`config.mk`:
```
export PLATFORM = asap7
export DESIGN_NAME = reg_bank_rw_flat
export DESIGN_NICKNAME = d
export VERILOG_FILES = /design/src/rtl/reg_bank_rw_if.sv /design/src/rtl/reg_bank_rw.sv /design/src/flat_wrapper.sv
export SDC_FILE = /design/constraint.sdc
export NUM_CORES = 1
export LEC_CHECK = 0
export BUFFER_PORTS_ARGS = -buffer_cell BUFx2_ASAP7_75t_R
export CAP_MARGIN = 25
export CORE_MARGIN = 1.2
export CORE_UTILIZATION = 45
export CORNER = TC
export CTS_CLUSTER_DIAMETER = 8
export DETAILED_ROUTE_END_ITERATION = 8
export GPL_TIMING_DRIVEN = 1
export HOLD_SLACK_MARGIN = 15.0
export PLACE_DENSITY_LB_ADDON = 0.1
export SYNTH_ARGS = -nofsm -noshare
export SYNTH_HDL_FRONTEND = slang
export SYNTH_SLANG_ARGS = --single-unit
```
`constraint.sdc`:
```
# times in ps, capacitances in fF
create_clock -name clk -period 280 [get_ports clk]
set_clock_uncertainty 5 [all_clocks]
set_input_delay 42 -clock clk [delete_from_list [all_inputs] [get_ports clk]]
set_output_delay 42 -clock clk [all_outputs]
set_load 2 [all_outputs]
```
`src/rtl/reg_bank_rw_if.sv`:
```
// Request/response bundle for the register bank: requester drives master side,
// the bank sits on the slave side.
interface reg_bank_rw_if #(
  parameter int DATA_W = 16,
  parameter int DEPTH  = 8
);
  localparam int ADDR_W = (DEPTH > 2) ? $clog2(DEPTH) : 1;

  logic                  req;
  logic                  read_write;
  logic [ADDR_W-1:0]     addr;
  logic [DATA_W-1:0]     in;
  logic [DATA_W/8-1:0]   be;
  logic                  clear;
  logic [DATA_W-1:0]     out;
  logic                  out_valid;
  logic                  busy;
  logic                  err;

  modport master (
    output req, read_write, addr, in, be, clear,
    input  out, out_valid, busy, err
  );

  modport slave (
    input  req, read_write, addr, in, be, clear,
    output out, out_valid, busy, err
  );
endinterface

```
`src/rtl/reg_bank_rw.sv`:
```
// Single-port scratch register bank: byte-enabled writes, registered reads,
// out-of-range rejection and a self-timed sweep that zeroes every word.
module reg_bank_rw #(
  parameter int DATA_W = 16,
  parameter int DEPTH  = 8
) (
  input  logic         clk,
  input  logic         reset,
  reg_bank_rw_if.slave bus
);
  localparam int ADDR_W    = (DEPTH > 2) ? $clog2(DEPTH) : 1;
  localparam int NUM_LANES = DATA_W / 8;

  typedef enum logic {IDLE, CLEAR} state_t;

  state_t                         state_q, state_d;
  logic [ADDR_W-1:0]              ptr_q, ptr_d;
  logic [DEPTH-1:0][DATA_W-1:0]   mem_q;
  logic [DATA_W-1:0]              out_q, rd_word, wr_word;
  logic                           out_valid_q, err_q;
  logic                           in_range, acc_rd, acc_wr, rej;

  // Extra bit so DEPTH itself is representable when DEPTH is a power of two.
  assign in_range = ({1'b0, bus.addr} < (ADDR_W+1)'(DEPTH));
  assign rd_word  = in_range ? mem_q[bus.addr] : '0;

  for (genvar g = 0; g < NUM_LANES; g++) begin : g_lane
    assign wr_word[8*g +: 8] = bus.be[g] ? bus.in[8*g +: 8] : rd_word[8*g +: 8];
  end

  always_comb begin
    state_d = state_q;
    ptr_d   = ptr_q;
    acc_rd  = 1'b0;
    acc_wr  = 1'b0;
    rej     = 1'b0;
    case (state_q)
      IDLE: begin
        if (bus.clear) begin
          state_d = CLEAR;
          ptr_d   = '0;
          rej     = bus.req;
        end else if (bus.req) begin
          if (!in_range)          rej    = 1'b1;
          else if (bus.read_write) acc_wr = 1'b1;
          else                    acc_rd = 1'b1;
        end
      end
      CLEAR: begin
        // clear is deliberately ignored here: the sweep never restarts.
        rej = bus.req;
        if (ptr_q == ADDR_W'(DEPTH-1)) state_d = IDLE;
        else                           ptr_d   = ptr_q + 1'b1;
      end
      default: state_d = IDLE;
    endcase
  end

  always_ff @(posedge clk) begin
    if (reset) begin
      state_q     <= IDLE;
      ptr_q       <= '0;
      mem_q       <= '0;
      out_q       <= '0;
      out_valid_q <= 1'b0;
      err_q       <= 1'b0;
    end else begin
      state_q     <= state_d;
      ptr_q       <= ptr_d;
      out_valid_q <= acc_rd;
      err_q       <= rej;
      if (acc_rd)            out_q          <= rd_word;
      if (acc_wr)            mem_q[bus.addr] <= wr_word;
      if (state_q == CLEAR)  mem_q[ptr_q]   <= '0;
    end
  end

  assign bus.out       = out_q;
  assign bus.out_valid = out_valid_q;
  assign bus.err       = err_q;
  assign bus.busy      = (state_q == CLEAR);
endmodule

```
`src/flat_wrapper.sv`:
```
// flat-port wrapper written by rule: the top's interface ports become plain ports
module reg_bank_rw_flat 
#(
  parameter int DATA_W = 16,
  parameter int DEPTH  = 8
)
  (clk, reset, bus_req, bus_read_write, bus_addr, bus_in, bus_be, bus_clear, bus_out, bus_out_valid, bus_busy, bus_err);
  reg_bank_rw_if #(.DATA_W(DATA_W), .DEPTH(DEPTH)) bus_i ();
  input  logic clk;
  input  logic reset;
  input wire logic [$bits(bus_i.req)-1:0] bus_req;
  input wire logic [$bits(bus_i.read_write)-1:0] bus_read_write;
  input wire logic [$bits(bus_i.addr)-1:0] bus_addr;
  input wire logic [$bits(bus_i.in)-1:0] bus_in;
  input wire logic [$bits(bus_i.be)-1:0] bus_be;
  input wire logic [$bits(bus_i.clear)-1:0] bus_clear;
  output wire logic [$bits(bus_i.out)-1:0] bus_out;
  output wire logic [$bits(bus_i.out_valid)-1:0] bus_out_valid;
  output wire logic [$bits(bus_i.busy)-1:0] bus_busy;
  output wire logic [$bits(bus_i.err)-1:0] bus_err;
  assign bus_i.req = bus_req;
  assign bus_i.read_write = bus_read_write;
  assign bus_i.addr = bus_addr;
  assign bus_i.in = bus_in;
  assign bus_i.be = bus_be;
  assign bus_i.clear = bus_clear;
  assign bus_out = bus_i.out;
  assign bus_out_valid = bus_i.out_valid;
  assign bus_busy = bus_i.busy;
  assign bus_err = bus_i.err;
  reg_bank_rw #(.DATA_W(DATA_W), .DEPTH(DEPTH)) u_core (.clk(clk), .reset(reset), .bus(bus_i));
endmodule
```
### Word level (Yosys, flattened, before mapping)

Cells that the tools add are included.

* flip-flop bits (word level): 150
* bits of input ports: 26
* logic and storage cells: 55

* $add $sub $neg: 1
* $lt $le $gt $ge: 4
* equal/unequal tests: 3
* muxes and demuxes: 28
* bitwise logic cells: 3
* reduce and logical (&&, ||, !) cells: 3

Operators by type and width (count)
* 2-to-1 mux 128 bit: 3
* bitwise AND 128 bit: 1
* bitwise mux 128 bit: 1
* inverter 128 bit: 1
* demux 16 bit (select 3 bit): 2
* binary-select mux 16 bit (select 3 bit): 1
* 2-to-1 mux 16 bit: 3
* 2-to-1 mux 8 bit: 2
* 2-to-1 mux 1 bit: 11
* less-than comparator 3 x 4 -> 1 bit, second input constant: 2
* greater-or-equal comparator 3 x 1 -> 1 bit, second input constant: 2
* 2-to-1 mux 3 bit: 2
* case mux 3 bit (2 select lines): 1
* != test 2 bit, second input constant: 2
* case mux 1 bit (2 select lines): 2
* adder 3 x 1 -> 3 bit, second input constant: 1
* == test 3 bit, second input constant: 1
* logical AND 1 bit: 2
* AND reduction 2 bit: 1
* inverter 1 bit: 1

### Depth between registers and ports, before layout

Gate-level depths: netlist (run 1).

* word-level depth: 9
* depth in mapped cells: 8
* depth with buffers taken out: 5

### Least setup slack after synthesis (run 1)

No wires, ideal clock.

* kind: register to register
* from: register u_core.state_q, in the netlist u_core.bus.busy
* to: register u_core.mem_q[58] in the netlist's numbering
* arrival time: 234.6 ps
* data required time: 254.5 ps
* setup slack: 20.0 ps
* cell stages (with the launch flop): 8
* path buffers: 3
* clock period less this slack: 260.0 ps
* path through: DFFHQNx1 -> BUFx6f -> AND5x1 -> BUFx6f -> INVx3 -> NOR3x1 -> BUFx2 -> AO32x1

* cells in the longest elaborated chain, start to end: 5

RTL lines
* start: declaration: line reg_bank_rw.sv:16 `state_t state_q, state_d;`
* start signal: assignment: line reg_bank_rw.sv:68 `state_q <= state_d;`
* 2-to-1 mux 1 bit: line reg_bank_rw.sv:37 `case (state_q)`
* 2-to-1 mux 128 bit: line reg_bank_rw.sv:73 `if (acc_wr) mem_q[bus.addr] <= wr_word;`
* 2-to-1 mux 128 bit: line reg_bank_rw.sv:60 `if (reset) begin`
* bitwise AND 128 bit (no source line)
* 2-to-1 mux 128 bit (*): line reg_bank_rw.sv:74 `if (state_q == CLEAR) mem_q[ptr_q] <= '0;`
* end signal: indexed assignment: line reg_bank_rw.sv:73
* end: declaration: line reg_bank_rw.sv:18 `logic [DEPTH-1:0][DATA_W-1:0] mem_q;`

Every way passes the cells marked *; elsewhere a longest branch is shown, timed or not. The select of a mux whose other input is x is not followed.
A chain may end at the register's enable or synchronous reset.

### Final worst setup path (run 1)

* from: register u_core.state_q, in the netlist u_core.bus.busy
* to: register u_core.mem_q[34] in the netlist's numbering

The elaborated chain is that of the path after synthesis.

==> results of run 1 <==
what timing repair did:
action                                 CTS  global route
setup buffers                            0             3
endpoints found under the hold margin  120             0
hold buffers                            20             0
setup endpoints to repair                0            46
resized for setup                        0             2
worst register-to-register path: stages (launching register included):
cell and delay (ps):
DFFHQNx1 62, AND5x1 69, INVx3 24, OA21x2 55, AO32x1 50
flip-flops by register name, summed over array words and instances (netlist names):
name,cells
u_core.bus.out,16
u_core.mem_q,128
u_core.bus.err,1
u_core.ptr_q,3
u_core.bus.out_valid,1
u_core.bus.busy,1
routing by layer:
| metal | GRT usage, % | wire length, um | vias up |
|---|---|---|---|
| M1 | - | - | 2952 |
| M2 | 24.8 | 1000 | 4299 |
| M3 | 20.1 | 1210 | 564 |
| M4 | 2.56 | 312 | 46 |
| M5 | 1.78 | 31 | 0 |
| M6 | 0 | 0 | 0 |
| M7 | 0 | 0 | - |
final timing paths:
check,endpoint,slack (ps)
max,u_core.mem_q[34]$_SDFF_PP0_,8
min,u_core.ptr_q[2]$_SDFFE_PP0P_,17
max reg2reg,u_core.mem_q[34]$_SDFF_PP0_,8
min reg2reg,u_core.mem_q[6]$_SDFF_PP0_,48
kinds of logic after synthesis:
| kind of cell | after synthesis |
|---|---|
| and+or+nand+nor | 177 |
| AOI/OAI and AO/OA | 250 |
| DFF | 150 |
| buffers and inverters | 207 |
layout make-up:
class                      instances  area [sq um]
clock inverter                     9          1.50
tap                              110          3.21
multi-input combinational        427          48.4
sequential                       150          43.7
timing repair buffer             126          11.7
inverter                         157          7.00
fill                            1142           104
clock buffer                      23          4.74
power by group:
group	internal (mW)	leakage, nW	switching [mW]	total [mW]
clock network	0.369	8.18	0.270	0.639
registers	0.646	32.9	0.00449	0.650
logic	0.0723	68.1	0.0962	0.169
total	1.09	109	0.370	1.46
cells in the mapped netlist, drive strengths merged:
| master | number | area share [%] |
|---|---|---|
| INV | 157 | 6.8 |
| DFFHQN | 150 | 42 |
| AO22 | 69 | 9.7 |
| NAND2 | 65 | 5.5 |
| AO32 | 57 | 6.4 |
| BUF | 50 | 4.2 |
| OA211 | 44 | 5.0 |
| AO21 | 30 | 2.6 |
| OR3 | 30 | 2.5 |
| AND3 | 29 | 2.5 |
| AND2 | 20 | 1.8 |
| AO221 | 10 | 1.4 |
| NOR2 | 10 | 0.90 |
| AOI21 | 9 | 1.0 |
| OR2 | 9 | 0.76 |
| AO31 | 8 | 1.8 |
| OA21 | 7 | 0.69 |
| OAI22 | 7 | 0.99 |
| OR4 | 6 | 0.59 |
| OAI21 | 4 | 0.45 |
| NOR3 | 3 | 0.46 |
| AND5 | 2 | 0.39 |
| AOI221 | 2 | 0.39 |
| NAND3 | 2 | 0.31 |
| OA31 | 2 | 0.42 |
| AO222 | 1 | 0.17 |
| OR5 | 1 | 0.11 |
==> results.txt, run 1 <==
- Outcome: finished, final reports clean
- Among all stages on the critical path, the largest delay is contributed by AND5x1.
- In this run the mean area of a mapped cell was 0.132 sq um.
- Clock Sinks: 150
- After detailed placement, the total cell area comes to 112 sq um.
- At the pin with the least slew margin, the transition time is 116 ps.
- Launch instance of the worst min-delay path: reset
* Post-synthesis sequential area ratio: 42.3%
* Slew margin rel.: 63.9%
- Cells fill 53.6% of the core in the end.
* Largest voltage drop on the vdd net: 4450 uV
- Area grow syn2layout: 16.3%
* Number of distinct standard cells referenced by the synthesized netlist: 38
* # setup viols final: 0
- Of the total synthesized cell area, the portion taken by full adders, half adders and majority gates is 0%.
- In this run the remaining antenna-violating nets after routing total 0.
- Fraction of final layout cells with drive strength greater than 1: 36.5%
- Levels on crit path: 4
* Total negative slack: 0 ps
* Hold Crit Class: in -> reg
- The number of pins with negative max-slew slack in the final report was 0.
- DRT Wirelength: 2560 um
- Vias: 7861
* Worst setup EP type: register
- The floorplan step defined a die boundary enclosing 308 sq um.
* Bufs on Longest Clock Path: 2
- The top cell types in the final layout, fill and taps aside, are 152 x INVx1, 150 x DFFHQNx1, 65 x NAND2x1.
* Worst Setup Slack, final: 7.59 ps
- Synth Instances: 784
- Dividing the detail-routed wire length by the instance count gives 2.55 um.
* Maxcap violations: 0
* Number of top-level pins: 45
- Vias in the first global route: 6993
- The count of buffers added on input and output ports is 44.
- The number of antenna diodes in the final layout is 0.
- Depth of the most critical reg-to-reg path: 4
- Traced cell by cell, the critical path runs through AND5x1 -> INVx3 -> OA21x2 -> AO32x1.
- The floorplan has 55 rows.
- The critical path is of the reg -> reg type.
- The number of nets in the synthesized netlist is 810.
- Launch point of the worst reg-to-reg path: u_core.bus.busy$_SDFF_PP0_
- Mapped Area: 103 sq um
* Wire length of the first global-routing pass: 3820 um
- CTS tree: built
* Static leakage: 109 nW
* Initial Util: 46.1%
* Worst setup path start: u_core.bus.busy$_SDFF_PP0_
- For this run, the number of standard cells in the final layout without fillers is 1002.
- In the routed layout, each cell is associated on average with a via count of 7.85.
- Summed over all nets, the half-perimeter wirelength after detailed placement is 1690 um.
- On the final layout, the worst hold slack is 17.0 ps.
* Critical Path AT: 343 ps
- Most common cell after layout, fill and taps aside: INVx1
- Static timing analysis puts the maximum clock frequency at 3.67 GHz.
- After synthesis the netlist holds a flip-flop and latch count of 150.
- Slowest Stage Delay on Critical Path: 68 ps
* Maximum fanout count along the critical path: 15
* H-Tree Level Count: 4
- Remaining global-route overflow: 0
* Source-to-sink clock delay at the later pin of the worst-skew pair: 85 ps
* TritonCTS Buffers: 17
- In the global route stage, overall resource usage came out at 10.1%.
- The core region is 225 sq um.
- RSZ-0062 raised after global routing: false
- Summing the areas of all xor and xnor instances in the mapped netlist gives 0% of the synthesized area.
* Depth of the worst hold-timing path: 4
- The worst path needs 272 ps of the cycle, external delays included.
- In this run, the number of DRC markers left after iteration 0 of detailed routing was 197.
- In the final design database the tool counted 905 nets.
- Routability congestion estimate from global placement: 0.552
- Measured along the x axis, the die boundary spans 17.6 um.
- CP bufs+invs: 1
- Clock tree root driver cell: BUFx4
- The completed layout was analyzed and its total power is 1.46 mW.
* Final-report hold violation count: 0
- After clock tree synthesis, the clock-pin slew on the worst setup and hold paths is 16 ps.
- Power density relative to cell area: 12100 nW/um^2
- In this run the vertical extent of the chip is 17.6 um.
- The worst setup path is launched from a register.
* Compound-Gate Fraction of Synth Area: 31.0%
* Final design area excluding fillers: 120 sq um
- Summing the areas of all and, or, nand and nor instances in the mapped netlist gives 15.8% of the synthesized area.
* Post-route fraction of the period consumed by the critical path: 97.3%
* Critical path's top delay family: compound AO/OA/AOI/OAI gates
- For the worst setup path, the data required time is 351 ps.
- Post-detailed-route DRC marker count: 0
* Number of iterations in the first detailed-routing pass: 4
- For this run, the number of Yosys warnings is 1.
- Pin count of the biggest net entering global routing: 31
- Once placement completed, the tool counted placed cells totaling 947.
- Combinational family with the most area after synthesis: compound AO/OA/AOI/OAI gates
* Placement Setup Slack: 4.92 ps
Note: power is estimated with default switching activity, not from simulation.
==> run 2: changes to the inputs <==
Settings changed: SETUP_SLACK_MARGIN from default to 50.0.
==> run 2 against run 1 <==
Sequential power is essentially flat. Routed wire length grew 11%. Critical path depth grew 2. Utilization grew 3.3 points. Critical path type unchanged.
==> results.txt, run 2 (synthesis results as in run 1) <==
- After routing, the total negative slack on setup checks comes to 0 ps.
* Maxcap violations: 0
- The congestion estimate from routability-driven global placement came to 0.554.
* Die span in y: 17.6 um
- For this run, the top clock speed supported by timing is 3.92 GHz.
- Source-to-sink clock delay at the later pin of the worst-skew pair: 85 ps
- In this run the critical register-to-register path is launched from u_core.bus.busy$_SDFF_PP0_.
- For this design the ratio of total power to cell area is 12900 nW/um^2.
* Total core area: 225 sq um
* Detailed-routed wire length on M3: 1410 um
- The longest clock path from root to sink contains 2 buffers.
* CTS tree: built
- Worst setup EP type: register
- Depth of the worst hold-timing path: 4
- Wire length of the first global-routing pass: 4080 um
* Pin count of the biggest net entering global routing: 38
* Static leakage: 122 nW
* Remaining global-route overflow: 0
* Final-report hold violation count: 0
- The first detailed-routing pass took 4 iterations.
* Floorplan die area: 308 sq um
- Count of input and output buffers: 44
* Number of inserted diodes: 0
- After layout, the minimum clock period comes to 255 ps.
- Fraction of final layout cells with drive strength greater than 1: 40.8%
* # setup viols final: 0
- Wire segments on M4 add up to 344 um in the final route.
* Reg-to-Reg End: u_core.bus.out[11]$_SDFFE_PP0P_
- Outcome: finished, final reports clean
* CP cell instances: BUFx6f -> INVx6 -> OR4x2 -> BUFx6f -> AO21x1 -> AND3x1
- Hold Crit Class: in -> reg
* Register with the highest flop count: u_core.mem_q
- Crit path max-delay cell type: OR4x2
- In this design, the stage delay of the slowest critical-path cell is 63 ps.
- The clock drives 150 sinks.
- After detailed routing, the number of remaining DRC violations is 0.
- Maximum fanout count along the critical path: 8
* Starting DRT DRC Count: 199
- Routed vias/inst: 7.90
* Post-route antenna net violation count: 0
* Slew margin rel.: 66.4%
- Layout Utilization: 56.9%
- The floorplan step set the die width to 17.6 um.
- Depth of the most critical reg-to-reg path: 6
* Flop-to-flop setup slack: 25 ps
- The cell that appears most often on the critical path is BUFx6f.
* Slew @ Worst Pin: 108 ps
- Row generation in the floorplan step produced 55 rows.
* Critical Path Source Type: register
* Worst Setup Slack, final: 24.9 ps
- H-Tree Level Count: 4
* Fin Hold WS: 17.0 ps
- In the final routing, the length of wire on M2 measures 1040 um.
- From synthesis to final layout, the design area changed by 23.4%.
- After detailed routing, the total wire length is 2840 um.
- Across all layers, the routed design uses 8127 vias.
* Number of flip-flops in the largest register: 128
- Clock-pin slew was measured on the worst setup and hold paths at 17 ps.
- The library cells used most frequently in the layout, excluding fill and tap cells, are 150 x INVx1, 150 x DFFHQNx1, 64 x AO22x2.
* DPL Wire Length: 1600 um
- After detailed routing, the average wire length per cell comes to 2.76 um.
- Clock tree root driver cell: BUFx4
- The net count of the finished layout is 932.
* Initial Util: 46.1%
* Final design area excluding fillers: 128 sq um
- Clock tree synthesis inserted a total of 17 buffers.
- Post-route fraction of the period consumed by the critical path: 91.1%
- Number of top-level pins: 45
- The number of pins with negative max-slew slack in the final report is 0.
- Largest voltage drop on the vdd net: 4880 uV
* Placement Setup Slack: 1.78 ps
- End point of the worst hold path: u_core.mem_q[71]$_SDFF_PP0_
* Vias in the first global route: 7089
- The worst setup path is of the reg -> reg kind.
* Launch instance of the worst min-delay path: bus_in[7]
- Setup repair after global routing could not meet its margin everywhere.
- Required time of the critical path: 354 ps
- Area post-placement: 111 sq um
- Critical Path AT: 329 ps
* Global-route usage over all layers: 11.0%
[run 2: changes by cell type in the layout (fill, tap and decap cells not counted), sizes merged]
cell	before	now
AND2	20	21
INV	163	161
BUF	149	172
NOR3	3	4
OA21	7	8
AND3	29	32
[run 2: worst max-delay path by stage]
| stage | from | to | slack, ps | cells past startpoint |
|---|---|---|---|---|
| 3_5_place_dp | bus_addr[1] | u_core.mem_q[70]$_SDFF_PP0_ | 2 | 7 |
| 5_1_grt | u_core.bus.busy$_SDFF_PP0_ | u_core.bus.out[11]$_SDFFE_PP0P_ | 20 | 6 |
| 4_1_cts | u_core.bus.busy$_SDFF_PP0_ | u_core.mem_q[75]$_SDFF_PP0_ | 29 | 6 |
| 6_report | u_core.bus.busy$_SDFF_PP0_ | u_core.bus.out[11]$_SDFFE_PP0P_ | 25 | 6 |
| 3_3_place_gp | bus_addr[1] | u_core.mem_q[86]$_SDFF_PP0_ | 5 | 7 |
| 2_1_floorplan | u_core.bus.busy$_SDFF_PP0_ | u_core.mem_q[106]$_SDFF_PP0_ | 34 | 6 |
[run 2: where the power goes]
group | switching, mW | total [mW] | internal (mW)
registers | 0.00406 | 0.649 | 0.645
logic | 0.105 | 0.186 | 0.0806
clock network | 0.288 | 0.819 | 0.531
[run 2: timing repair]
item / CTS / global route
pin swaps: 29 / 25
setup endpoints to repair: 141 / 157
setup buffers: 21 / 15
cloned: 9 / 3
gates resized for setup: 30 / 20
endpoints found under the hold margin: 118 / 0
hold buffers: 22 / 0
[run 2: routing by layer]
| metal | part of all wire, % | up-vias | track usage [%] |
|---|---|---|---|
| M1 | - | 3015 | - |
| M2 | 37 | 4493 | 25.5 |
| M3 | 49 | 561 | 22.5 |
| M4 | 12 | 58 | 3.44 |
| M5 | 1.8 | 0 | 2.02 |
| M6 | 0 | 0 | 0 |
| M7 | 0 | - | 0 |
[run 2: metrics by stage]
stage               std cells  total power, mW
floorplan                 784            0.801
global placement          927            0.829
detailed placement        927            0.830
CTS                      1011             1.65
global route             1029             1.68
finish                   1029             1.65
[run 2: final cells by class]
type	count	area, sq um
fill	1137	96.9
multi-input combinational	433	51.3
sequential	150	43.7
timing repair buffer	147	14.2
inverter	157	7.14
clock buffer	25	6.63
tap	110	3.21
clock inverter	7	1.44
[run 2: worst max-delay path: cells and delay by family, from the launching register on]
family	cells	cell delay [ps]
AOI/OAI and AO/OA	1	30
DFF	1	54
and+or+nand+nor	2	82
buffers and inverters	3	72
==> run 3: changes to the inputs <==
Settings changed: CORE_ASPECT_RATIO from default to 1.1.
==> run 3 against run 2 <==
Cell area shrank 0.94%. Maximum frequency shrank 3.1%. Via count rose by 2.1%. Critical path type unchanged. Sequential power about the same. Global-route usage rose by 0.28 points. Sequential share of layout area rose by 0.32 points. Routed wire length up 3.2%. Setup slack got worse by 8.1 ps. Clock power is 21% lower. Critical path depth is the same. Power fell by 10%.
==> results.txt, run 3 (synthesis results as in run 1) <==
- The tree is rooted in a BUFx4.
- The wire-length estimate of the detail-placed layout is 1650 um.
* Worst Setup Slack, final: 16.9 ps
* Wire length of the first global-routing pass: 4220 um
- Post-route fraction of the period consumed by the critical path: 94.0%
* Required time of the critical path: 346 ps
- Post-route antenna net violation count: 0
- Along the worst path, the maximum fanout reaches 15.
- Total internal power: 1.08 mW
* Switching portion of total power: 27.0%
- Pin count of the biggest net entering global routing: 31
- Layout fillers: 1146
- Final design area excluding fillers: 126 sq um
- The run finished with clean final reports.
* Static leakage: 119 nW
- Summed over all layers, the global routing overflow is 0.
* Number of top-level pins: 45
- Hold Crit Class: in -> reg
* Worst setup path class: reg -> reg
- The register with the most flip-flops in the layout has 128 of them.
- Total core area: 225 sq um
- Summed over all nets, the switching power comes to 0.400 mW.
* Minimum clock period after layout: 263 ps
- Setup repair after global routing could not meet its margin everywhere.
- Bufs on Longest Clock Path: 2
- Once placement finished, the instance area stood at 111 sq um.
* Area grow syn2layout: 22.2%
- The first TritonRoute pass finished after 4 iterations.
- Clk slew on worst S/H paths: 17 ps
- Slew margin rel.: 66.1%
- The number of placed instances, taps included, is 932.
- The library cell used most frequently in the layout, excluding fill and tap cells, is DFFHQNx1.
* Floorplan die area: 309 sq um
* DRT Wirelength: 2940 um
* Multi-input combinational cell area: 51.7 sq um
- # setup viols final: 0
* Count of pins over their slew limit: 0
* Starting DRT DRC Count: 209
- Per report_power, the clock group accounts for 43.4% of the total.
* Die span in y: 18.3 um
- Across every metal layer, demand over resource in global routing totals 11.3%.
* M4 wirelength from detailed routing: 344 um
- After detailed routing, the wire length on M2 is 1090 um.
- Worst setup EP type: register
* Vias: 8300
- For this run, the post-layout net count is 938.
- Number of inserted diodes: 0
- Across the run, the number of max-cap violations was 0.
- The share of total power dissipated in sequential elements is 43.8%.
- Initial Util: 46.0%
* Count of input and output buffers: 44
* Slew @ Worst Pin: 108 ps
- Of the cells placed in the final design, the portion with a size suffix greater than 1 is 41.1%.
- Overall die width: 16.9 um
- Cell row count: 58
- The total count of hold-check failures in the final report was 0.
- The congestion estimate from routability-driven global placement came to 0.541.
- Critical Path AT: 329 ps
* CTS tree: built
- Final routed wire length divided by cell count: 2.82 um
- The top cell types in the final layout, fill and taps aside, are 150 x DFFHQNx1, 149 x INVx1, 64 x AO22x2.
- After detailed routing, the number of remaining DRC violations is 0.
* Combinational fraction of design power: 12.8%
* Vias in the first global route: 7157
* Final Instance Count excl. Fillers: 1041
* Total area of sequential cells: 43.7 sq um
- On the final layout, the worst hold slack is 18.0 ps.
* Routed vias/inst: 7.97
- Register with the highest flop count: u_core.mem_q
- Detailed-routed wire length on M3: 1440 um
- CTS built an H-tree with a depth of 4.
- Placement Setup Slack: -1.64 ps
- The worst setup path is launched from a register.
- For this run, the top clock speed supported by timing is 3.80 GHz.
- In this run, CTS created clock tree buffers numbering 17.
* Largest voltage drop on the vdd net: 4290 uV
* Clock Sinks: 150
- For the worst-skew pair, the clock arrives at the later sink with an insertion delay of 87 ps.
- Power spread over the standard cell area amounts to 11700 nW/um^2.
[run 3: layout make-up]
class,instances,share of cell area (%)
inverters,157,5.66
clock inverters,11,1.45
well taps,116,2.67
flip-flops and latches,150,34.6
multi-input cells,436,40.9
clock buffers,21,3.49
repair buffers,150,11.2
[run 3: final timing paths]
kind                               startpoint                              end  slack (ps)  cells after the start
setup reg to reg   u_core.bus.busy$_SDFF_PP0_     u_core.mem_q[104]$_SDFF_PP0_          17                      6
setup / recovery   u_core.bus.busy$_SDFF_PP0_     u_core.mem_q[104]$_SDFF_PP0_          17                      6
hold / removal                          reset  u_core.bus.out_valid$_SDFF_PP0_          18                      4
hold reg to reg   u_core.mem_q[22]$_SDFF_PP0_      u_core.mem_q[22]$_SDFF_PP0_          48                      1
[run 3: worst max-delay path, stage by stage (launching register included)]
cell and delay, ps:
DFFHQNx1 60, BUFx6f 26, INVx6 9, OR5x2 63, NOR3x1 22, BUFx6f 28, AO32x1 27
[run 3: routing by layer]
metal | vias up | share of wire [%] | global-route usage, %
M7 | - | 0 | 0
M6 | 0 | 0 | 0
M5 | 0 | 2.3 | 2.82
M4 | 53 | 12 | 3.04
M3 | 636 | 49 | 22.6
M2 | 4578 | 37 | 26.6
M1 | 3033 | - | -
[run 3: through the flow]
stage / utilization, % / power (mW) / setup TNS (ps)
5_1_grt: 56.2 / 1.51 / 0
4_1_cts: 54.8 / 1.47 / 0
6_report: 56.2 / 1.48 / 0
3_3_place_gp: 49.4 / 0.827 / 0
3_5_place_dp: 49.4 / 0.828 / -2.34
2_1_floorplan: - / 0.801 / 0
[run 3: what timing repair did]
action | CTS | global route
gates cloned | 12 | 2
pin swaps | 29 | 26
hold endpoints to repair | 125 | 1
hold buffers | 23 | 1
gates resized for setup | 36 | 21
setup endpoints to repair | 144 | 160
setup buffers | 18 | 21
[run 3: power groups by stage]
| stage | sequential (mW) | combinational [mW] | clock (mW) |
|---|---|---|---|
| finish | 0.649 | 0.190 | 0.643 |
| global route | 0.648 | 0.197 | 0.666 |
| detailed placement | 0.671 | 0.157 | 0 |
| CTS | 0.650 | 0.179 | 0.645 |
| global placement | 0.671 | 0.156 | 0 |
| floorplan | 0.671 | 0.130 | 0 |
